## config.mk

```make
export PLATFORM = ihp-sg13g2
export DESIGN_NAME = serial_adder
export DESIGN_NICKNAME = d
export VERILOG_FILES = /design/src/rtl/serial_adder.sv
export SDC_FILE = /design/constraint.sdc
export NUM_CORES = 1
export LEC_CHECK = 0
export ABC_AREA = 1
export BUFFER_PORTS_ARGS = -buffer_cell sg13g2_buf_4
export CELL_PAD_IN_SITES_DETAIL_PLACEMENT = 1
export CELL_PAD_IN_SITES_GLOBAL_PLACEMENT = 2
export CORE_MARGIN = 20
export CORE_UTILIZATION = 34
export DETAILED_ROUTE_END_ITERATION = 12
export MAX_ROUTING_LAYER = Metal4
export PLACE_DENSITY_LB_ADDON = 0.1
export SLEW_MARGIN = 0
export SYNTH_ARGS = -nofsm -noshare
export SYNTH_HDL_FRONTEND = slang
export SYNTH_SLANG_ARGS = --single-unit
export TNS_END_PERCENT = 20
```

## constraint.sdc

```tcl
create_clock -name clk -period 1.8 [get_ports clk]
set_clock_uncertainty 0.05 [all_clocks]
set_input_delay 0.27 -clock clk [delete_from_list [all_inputs] [get_ports clk]]
set_output_delay 0.27 -clock clk [all_outputs]
set_load 0.005 [all_outputs]
```

## src/rtl/serial_adder.sv

```systemverilog
// Bit-serial adder: one full-adder bit per clock, LSB first, result registered on completion.
// Optional carry-seed input port enabled by defining SERIAL_ADDER_CIN_EN.
module serial_adder #(
  parameter int unsigned WIDTH = 8
) (
  input  logic             clk,
  input  logic             rst_n,
  input  logic             start,
  input  logic [WIDTH-1:0] a,
  input  logic [WIDTH-1:0] b,
`ifdef SERIAL_ADDER_CIN_EN
  input  logic             cin,
`endif
  output logic             busy,
  output logic             done,
  output logic [WIDTH-1:0] sum,
  output logic             cout
);

  localparam int unsigned CntW = (WIDTH > 1) ? $clog2(WIDTH) : 1;

  typedef enum logic [1:0] {StIdle, StShift, StDone} state_e;

  state_e           r_state;
  state_e           w_state_next;
  logic [WIDTH-1:0] r_a;
  logic [WIDTH-1:0] r_b;
  logic [WIDTH-1:0] r_res;
  logic [WIDTH-1:0] r_sum;
  logic             r_carry;
  logic             r_cout;
  logic [CntW-1:0]  r_cnt;
  logic             w_seed;
  logic             w_s;
  logic             w_c;
  logic             w_last;

`ifdef SERIAL_ADDER_CIN_EN
  assign w_seed = cin;
`else
  assign w_seed = 1'b0;
`endif

  assign w_s    = r_a[0] ^ r_b[0] ^ r_carry;
  assign w_c    = (r_a[0] & r_b[0]) | (r_b[0] & r_carry) | (r_carry & r_a[0]);
  assign w_last = (r_cnt == CntW'(WIDTH - 1));

  always_ff @(posedge clk) begin
    if (!rst_n) begin
      r_state <= StIdle;
    end else begin
      r_state <= w_state_next;
    end
  end

  always_comb begin
    w_state_next = r_state;
    unique case (r_state)
      StIdle:  if (start) w_state_next = StShift;
      StShift: if (w_last) w_state_next = StDone;
      StDone:  w_state_next = StIdle;
      default: w_state_next = StIdle;
    endcase
  end

  always_ff @(posedge clk) begin
    if (!rst_n) begin
      r_a     <= '0;
      r_b     <= '0;
      r_res   <= '0;
      r_sum   <= '0;
      r_carry <= 1'b0;
      r_cout  <= 1'b0;
      r_cnt   <= '0;
    end else begin
      unique case (r_state)
        StIdle: begin
          if (start) begin
            r_a     <= a;
            r_b     <= b;
            r_carry <= w_seed;
            r_cnt   <= '0;
          end
        end
        StShift: begin
          r_a     <= {1'b0, r_a[WIDTH-1:1]};
          r_b     <= {1'b0, r_b[WIDTH-1:1]};
          r_res   <= {w_s, r_res[WIDTH-1:1]};
          r_carry <= w_c;
          r_cnt   <= r_cnt + 1'b1;
          // Final bit lands in the MSB directly, so publish the assembled word this edge.
          if (w_last) begin
            r_sum  <= {w_s, r_res[WIDTH-1:1]};
            r_cout <= w_c;
          end
        end
        default: ;
      endcase
    end
  end

  assign busy = (r_state != StIdle);
  assign done = (r_state == StDone);
  assign sum  = r_sum;
  assign cout = r_cout;

endmodule
```

==> out/qor.txt, run 1 <==
Max stage delay cell, worst path: dfrbpq_1
TritonCTS clock tree: built
RR Startpoint: r_state[0]$_SDFFE_PN0P_
Metal4 WL: 7 um
Critical Path Start: r_state[0]$_SDFFE_PN0P_
Startpoint Class: flop
RSZ-0062 raised after global routing: false
yosys warns: 1
# Post-CTS Setup Buffers: 0
worst slack, placed: 0.508 ns
critical path's largest stage delay: 0.22 ns
Finished Core Util: 0.460
Mean Syn Cell Area: 16.4 um2
CP Cell Sequence: inv_1 > nor2_2 > buf_1 > buf_1 > nor2b_1 > a21oi_1 > a21oi_1
relative slew slack: 0.901
wire per inst: 21.5 um
part of the power in registers: 0.708
clk buf depth: 2
Area Growth Syn to Fin: 26.3%
synth top area cells: dfrbpq_1, a21oi_1, o21ai_1
top cell type's share of synthesized area: 0.587
clk sinks: 38
register bit total from synthesis: 38
Post-Synthesis Cells: 194
worst setup path class: flop to flop
hpwl dp: 4580 um
Tot GR Track Use: 0.0666
Final Routed Wirelength: 5860 um
Net Sw Frac: 0.163
via count: 1366
Synth area leader: dfrbpq_1
Logic pwr share: 0.072
synth cell count leaders: a21oi_1, dfrbpq_1, o21ai_1
I/O pin cnt: 30
Hold EP: r_cnt[0]$_SDFFE_PN0P_
Die Y: 137 um
pins over their fanout limit: 0
via/cell ratio: 5.00
H-tree levels: 3
initial cell density of the core: 0.364
worst hold margin: 0.183 ns
Min-Delay Path Depth: 3
Worst-Skew Late Latency: 0.22 ns
fin worst setup slack: 0.571 ns
Pleak: 283 nW
total die area: 18700 um2
r2r setup slk: 0.57 ns
# Taps: 0
Hold Startpoint: rst_n
Worst-path clk slew: 0.04 ns
Worst Path Buf+Inv: 3
Worst Tran Pin Value: 0.247 ns
nets@finish: 292
Hold Fails Final Rpt: 0
Pre-Repair DR Iteration Count: 5
reg2reg path depth: 7
synth unique cells: 18
# rows: 24
Final min period: 1.23 ns
GPL Wtd Cong: 0.584
vias in the first global route: 1568
register area share after synthesis: 0.587
Pins Over Slew Limit: 0
Net Sw Power: 0.278 mW
Largest delay share family, worst path: buffers and inverters
Metal2 Wirelength: 3320 um
GRT Residual Overflow: 0
total CTS buffers: 9
DRC Markers: 0
# resized after CTS: 0
f_max: 814 MHz
WL Metal3: 2530 um
CP Max Fanout: 8
Crit Reg-Reg Endpoint: r_a[6]$_SDFFE_PN0P_
Final Setup Violations: 0
port buffer count: 29
synthesized area: 3170 um2
Worst Hold Class: input pin to flop
Req. time, crit path: 1.85 ns
ANT nets after route: 0
total power: 1.71 mW
initial antenna violation count: 0
core area: 8710 um2
IR drop worst, VDD: 4460 uV
CTS root buf: buf_4
initial drt markers: 49
CP Capture Type: flop
Main synth FF type: dfrbpq_1
Post-CTS Hold Fix Bufs: 0
PwrDens: 426 nW/um2
Antenna diodes: 0
count leader, synth: a21oi_1
die extent in x: 137 um
Internal: 1.43 mW
share of cells above drive strength 1: 0.154
Total Neg Setup Slack: 0 ns
worst path arrival time: 1.28 ns
outcome: finished, final reports clean
largest net degree at the start of global routing: 9
clock power share: 0.221
period utilization: 0.683
Max Cap Violations: 0
first-pass GRT wire length: 9560 um
==> power by group through the flow <==
stage                     sequential (mW)  clock [mW]  combinational [mW]
after floorplan                      1.22           0              0.0808
after global placement               1.22           0               0.120
after detailed placement             1.22           0               0.123
after CTS                            1.21       0.397               0.123
after global routing                 1.21       0.435               0.141
final                                1.21       0.377               0.122
==> cells in the final DEF (no fill, tap or decap), drive strengths merged <==
cell type,Yosys,routed
nor3,1,1
a21oi,40,40
nor2b,14,14
nor2,12,12
inv,18,20
nand3,9,9
o21ai,31,31
nand2b,2,2
a221oi,1,1
tiehi,1,38
a22oi,2,2
dfrbpq,38,38
nand2,13,13
buf,12,52
==> logic make-up (layout without fill, tap and decap cells) <==
| logic type | after synthesis | in the layout | synth area share |
|---|---|---|---|
| flip-flops | 38 | 38 | 0.587 |
| buffers and inverters | 30 | 72 | 0.0629 |
| AND/OR/NAND/NOR | 51 | 51 | 0.134 |
| other | 1 | 38 | 0.00229 |
| AO/OA/AOI/OAI | 74 | 74 | 0.214 |
==> cell type report <==
type	instances	area, um2
clock inverter	2	10.9
clock buffer	9	131
sequential	38	1860
tie	38	276
multi-input combinational	125	1100
inverter	18	102
timing repair buffer	43	523
fill	636	4700
==> per-layer routing <==
metal,track usage,share of wire,up-vias
Metal1,-,-,799
Metal2,0.120,0.57,565
Metal3,0.0767,0.43,2
Metal4,0,0.0012,0
Metal5,-,0,-
==> stage by stage <==
step / instances / area, um2
2_1_floorplan: 231 / 3440
3_3_place_gp: 262 / 3870
3_5_place_dp: 262 / 3870
4_1_cts: 273 / 4010
5_1_grt: 273 / 4010
6_report: 273 / 4010
==> state kept, by name (all words and copies together) (netlist names) <==
register / flops
r_b: 8
r_res: 7
r_a: 8
sum: 8
r_state: 2
r_cnt: 3
cout: 1
r_carry: 1
==> tightest hold or removal path: cells and delay by family <==
kind                   cells  cell delay, ns
buffers and inverters      1            0.08
AO/OA/AOI/OAI              2            0.07
==> how the worst max path moves through the flow <==
stage | endpoint | slack, ns | cells past startpoint
6_report | r_a[6]$_SDFFE_PN0P_ | 0.57 | 7
5_1_grt | r_a[3]$_SDFFE_PN0P_ | 0.41 | 7
4_1_cts | r_a[6]$_SDFFE_PN0P_ | 0.54 | 7
3_5_place_dp | r_b[4]$_SDFFE_PN0P_ | 0.51 | 7
3_3_place_gp | r_b[3]$_SDFFE_PN0P_ | 0.54 | 7
2_1_floorplan | r_a[0]$_SDFFE_PN0P_ | 0.89 | 5
Note: power is estimated with default switching activity, not from simulation.
==> run 2, diff against run 1 <==
--- a/config.mk
+++ b/config.mk
@@ -10,7 +10,7 @@
 export CELL_PAD_IN_SITES_DETAIL_PLACEMENT = 1
 export CELL_PAD_IN_SITES_GLOBAL_PLACEMENT = 2
 export CORE_MARGIN = 20
-export CORE_UTILIZATION = 34
+export CORE_UTILIZATION = 33
 export DETAILED_ROUTE_END_ITERATION = 12
 export MAX_ROUTING_LAYER = Metal4
 export PLACE_DENSITY_LB_ADDON = 0.1
==> constraint.sdc (replaced) <==
create_clock -name clk -period 1.1 [get_ports clk]
set_clock_uncertainty 0.05 [all_clocks]
set_input_delay 0.165 -clock clk [delete_from_list [all_inputs] [get_ports clk]]
set_output_delay 0.165 -clock clk [all_outputs]
set_load 0.005 [all_outputs]
==> run 2 against run 1 <==
Die area is 2.1% higher. Maximum frequency grew 26%. Worst setup slack got worse by 0.45 ns. Wire length fell by 3.0%. Clock power rose by 66%. Cell area is 2.4% higher. Total power rose by 65%. Critical path depth unchanged. Global-route usage fell by 0.59 points. Largest cell class unchanged.
==> out/qor.txt, run 2 (synthesis results as in run 1) <==
outcome: finished, final reports clean
Pleak: 311 nW
worst path arrival time: 1.03 ns
total CTS buffers: 9
via/cell ratio: 5.18
Hold Fails Final Rpt: 0
Pins Over Slew Limit: 0
Net Sw Frac: 0.166
die extent in x: 138 um
clock power share: 0.222
hpwl dp: 4520 um
Area Growth Syn to Fin: 29.4%
Metal4 WL: 0 um
Final Routed Wirelength: 5680 um
Tot GR Track Use: 0.0607
Net Sw Power: 0.467 mW
RSZ-0062 raised after global routing: true
Internal: 2.35 mW
initial cell density of the core: 0.345
GPL Wtd Cong: 0.606
TritonCTS clock tree: built
Critical Path Start: r_cnt[0]$_SDFFE_PN0P_
Final Setup Violations: 0
Pre-Repair DR Iteration Count: 4
CTS root buf: buf_4
GRT Residual Overflow: 0
period utilization: 0.887
IR drop worst, VDD: 4800 uV
Startpoint Class: flop
# Taps: 0
critical path's largest stage delay: 0.22 ns
Final min period: 0.976 ns
Max Cap Violations: 0
via count: 1461
fin worst setup slack: 0.124 ns
WL Metal3: 2690 um
I/O pin cnt: 30
pins over their fanout limit: 0
port buffer count: 29
core area: 9210 um2
worst slack, placed: 0.0324 ns
Metal2 Wirelength: 2990 um
first-pass GRT wire length: 9280 um
# rows: 25
PwrDens: 686 nW/um2
largest net degree at the start of global routing: 9
share of cells above drive strength 1: 0.184
Worst-path clk slew: 0.04 ns
RR Startpoint: r_cnt[0]$_SDFFE_PN0P_
Req. time, crit path: 1.16 ns
vias in the first global route: 1627
part of the power in registers: 0.701
H-tree levels: 3
ANT nets after route: 0
CP Max Fanout: 6
Worst Tran Pin Value: 0.158 ns
Max stage delay cell, worst path: dfrbpq_1
total die area: 19100 um2
reg2reg path depth: 7
nets@finish: 301
commonest non-fill, non-tap cell in the layout: a21oi_1
initial drt markers: 44
most common cell type on the critical path: nand2_1
clk sinks: 38
relative slew slack: 0.937
DRC Markers: 0
CP Cell Sequence: nand2_1 > nor2_1 > nand2_1 > buf_1 > buf_2 > nand3_1 > o21ai_1
Setup crit end: cout$_SDFFE_PN0P_
# Post-CTS Setup Buffers: 0
wire per inst: 20.1 um
initial antenna violation count: 0
Worst-Skew Late Latency: 0.23 ns
Antenna diodes: 0
f_max: 1020 MHz
most frequent cells in the layout: a21oi_1, buf_4, tiehi
CP Capture Type: flop
Crit Reg-Reg Endpoint: cout$_SDFFE_PN0P_
clk buf depth: 2
r2r setup slk: 0.12 ns
Logic pwr share: 0.076
worst setup path class: flop to flop
Worst Hold Class: input pin to flop
Die Y: 138 um
total power: 2.82 mW
-- run 2: changes by cell type in the layout (fill, tap and decap cells not counted) --
cell      before  now
buf_2          0    8
buf_8          0    1
dfrbpq_1      38   37
dfrbpq_2       0    1
-- run 2: repair_timing --
item / CTS / global route
hold buffers: 0 / 0
hold endpoints to repair: 0 / 0
resized for setup: 0 / 6
setup endpoints to repair: 0 / 17
-- run 2: power by group through the flow --
stage	logic [mW]	clock network [mW]	registers, mW
2_1_floorplan	0.132	0	1.99
3_3_place_gp	0.211	0	2.00
3_5_place_dp	0.212	0	2.00
4_1_cts	0.213	0.657	1.98
5_1_grt	0.246	0.708	1.98
6_report	0.215	0.626	1.98
-- run 2: cell type report --
| type | count | area, um2 |
|---|---|---|
| fill | 664 | 5100 |
| sequential | 38 | 1860 |
| multi-input combinational | 125 | 1100 |
| timing repair buffer | 52 | 619 |
| tie | 38 | 276 |
| clock buffer | 9 | 131 |
| inverter | 18 | 102 |
| clock inverter | 2 | 10.9 |
-- run 2: critical path, delay by kind of cell, from the launching register on --
family | cells | cell delay (ns)
buf+inv | 2 | 0.24
flops | 1 | 0.22
compound gates | 1 | 0.05
simple gates | 4 | 0.30
-- run 2: per-layer routing --
metal,vias to the layer above,track usage,share of wire
Metal5,-,-,0
Metal4,0,0,0
Metal3,0,0.0715,0.47
Metal2,643,0.107,0.53
Metal1,818,-,-
-- run 2: worst min-delay path by stage --
stage                          startpoint               endpoint  slack (ns)  cells after the start
finish                              rst_n  r_res[1]$_SDFFE_PN0P_        0.07                      3
global route                        rst_n  r_res[1]$_SDFFE_PN0P_        0.06                      3
CTS                                 rst_n  r_res[1]$_SDFFE_PN0P_        0.06                      3
detailed placement  r_res[1]$_SDFFE_PN0P_  r_res[1]$_SDFFE_PN0P_        0.23                      2
global placement    r_res[1]$_SDFFE_PN0P_  r_res[1]$_SDFFE_PN0P_        0.23                      2
floorplan           r_cnt[1]$_SDFFE_PN0P_  r_cnt[1]$_SDFFE_PN0P_        0.22                      2
-- run 2: per-stage QoR --
step,cell area (um2),util,cells,setup TNS (ns),hold WS [ns]
6_report,4110,0.446,282,0,0.0667
5_1_grt,4110,0.446,282,-0.0104,0.0617
4_1_cts,4080,0.444,282,0,0.0638
3_5_place_dp,3940,0.428,271,0,0.232
3_3_place_gp,3940,0.428,271,0,0.230
2_1_floorplan,3440,-,231,0,0.215
==> run 3, diff against run 2 <==
==> constraint.sdc (replaced) <==
create_clock -name clk -period 0.85 [get_ports clk]
set_clock_uncertainty 0.05 [all_clocks]
set_input_delay 0.1275 -clock clk [delete_from_list [all_inputs] [get_ports clk]]
set_output_delay 0.1275 -clock clk [all_outputs]
set_load 0.005 [all_outputs]
==> run 3 against run 2 <==
The flow now finishes with violations (setup timing). Sequential share of layout area decreased by 3.6 points. Utilization grew 3.9 points. First-iteration DRC count is 41% higher.
==> out/qor.txt, run 3 (synthesis results as in run 1) <==
period utilization: 1.04
outcome: finished with violations
GPL Wtd Cong: 0.604
Max Cap Violations: 0
IR drop worst, VDD: 7790 uV
Final Routed Wirelength: 5990 um
die extent in x: 138 um
PwrDens: 833 nW/um2
initial cell density of the core: 0.345
clk sinks: 38
CP Capture Type: primary output
pins over their fanout limit: 0
RSZ-0062 raised after global routing: true
largest net degree at the start of global routing: 9
nets@finish: 317
Tot GR Track Use: 0.0657
worst path arrival time: 0.71 ns
CTS root buf: buf_4
DRC Markers: 0
total die area: 19100 um2
Antenna diodes: 0
GRT Residual Overflow: 0
Largest delay share family, worst path: buffers and inverters
Post-CTS Hold Fix Bufs: 0
most frequent cells in the layout: buf_4, tiehi, a21oi_1
Hold Fails Final Rpt: 0
fin worst setup slack: -0.0372 ns
Pins Over Slew Limit: 0
CP Cell Sequence: buf_1 > buf_2 > nor2_2 > buf_4
Req. time, crit path: 0.67 ns
TritonCTS clock tree: built
Die Y: 138 um
relative slew slack: 0.927
via count: 1502
Area Growth Syn to Fin: 40.8%
Pre-Repair DR Iteration Count: 3
initial drt markers: 62
# rows: 25
Worst Path Buf+Inv: 3
share of cells above drive strength 1: 0.262
Worst-path clk slew: 0.04 ns
via/cell ratio: 5.04
Startpoint Class: flop
ANT nets after route: 0
initial antenna violation count: 0
commonest non-fill, non-tap cell in the layout: buf_4
total CTS buffers: 9
placed inst area: 4160 um2
CP Max Fanout: 4
H-tree levels: 3
wire per inst: 20.1 um
Pleak: 298 nW
post-route cell area: 4470 um2
Final Setup Violations: 24
Max stage delay cell, worst path: dfrbpq_2
Worst Tran Pin Value: 0.184 ns
f_max: 1130 MHz
first-pass GRT wire length: 10200 um
failing checks: setup timing
Worst Hold Class: input pin to flop
Final min period: 0.887 ns
clk buf depth: 2
core area: 9210 um2
hpwl dp: 4640 um
port buffer count: 29
Finished Core Util: 0.485
I/O pin cnt: 30
worst setup path class: flop to primary output
critical path's largest stage delay: 0.20 ns
# Taps: 0
Total Neg Setup Slack: -0.423 ns
Worst-Skew Late Latency: 0.22 ns
vias in the first global route: 1704
-- run 3: layout make-up --
class	instances	area, um2
Tie cell	38	276
Sequential cell	38	1870
Multi-Input combinational cell	125	1150
Fill cell	639	4740
Clock buffer	9	131
Timing Repair Buffer	68	916
Inverter	18	116
Clock inverter	2	10.9
-- run 3: final timing paths --
check                                from               endpoint  slack [ns]  cells after the start
setup / recovery  r_state[0]$_SDFFE_PN0P_                   done       -0.04                      4
hold / removal                      rst_n  r_cnt[0]$_SDFFE_PN0P_        0.05                      3
setup reg to reg  r_state[0]$_SDFFE_PN0P_    r_b[4]$_SDFFE_PN0P_       -0.03                      6
hold reg to reg     r_res[1]$_SDFFE_PN0P_  r_res[1]$_SDFFE_PN0P_        0.25                      2
-- run 3: through the flow --
stage | hold slack, ns | worst slack, ns | instances | power (mW)
after floorplan | 0.214 | -0.00376 | 231 | 2.75
after global placement | 0.236 | -0.0672 | 285 | 2.90
after detailed placement | 0.242 | -0.0732 | 285 | 2.91
after CTS | 0.0337 | -0.0518 | 298 | 3.76
after global routing | 0.0322 | -0.135 | 298 | 3.88
final | 0.0479 | -0.0372 | 298 | 3.72
-- run 3: timing repair --
action,CTS,global route
pin swaps,10,6
setup endpoints to repair,40,40
gates resized for setup,20,9
setup buffers,2,0
-- run 3: per-layer routing --
metal / up-vias / global-route usage / wire [um] / share of wire
Metal1: 852 / - / - / -
Metal2: 648 / 0.119 / 3260 / 0.55
Metal3: 2 / 0.0751 / 2710 / 0.45
Metal4: 0 / 0 / 13 / 0.0022
Metal5: - / - / 0 / 0
-- run 3: tightest hold or removal path: stages --
cell     delay [ns]
buf_4          0.09
o21ai_1        0.05
a21oi_1        0.03
-- run 3: report_power, final --
| group | switching (mW) | internal [mW] |
|---|---|---|
| clock network | 0.399 | 0.395 |
| logic | 0.179 | 0.189 |
| registers | 0.0340 | 2.53 |
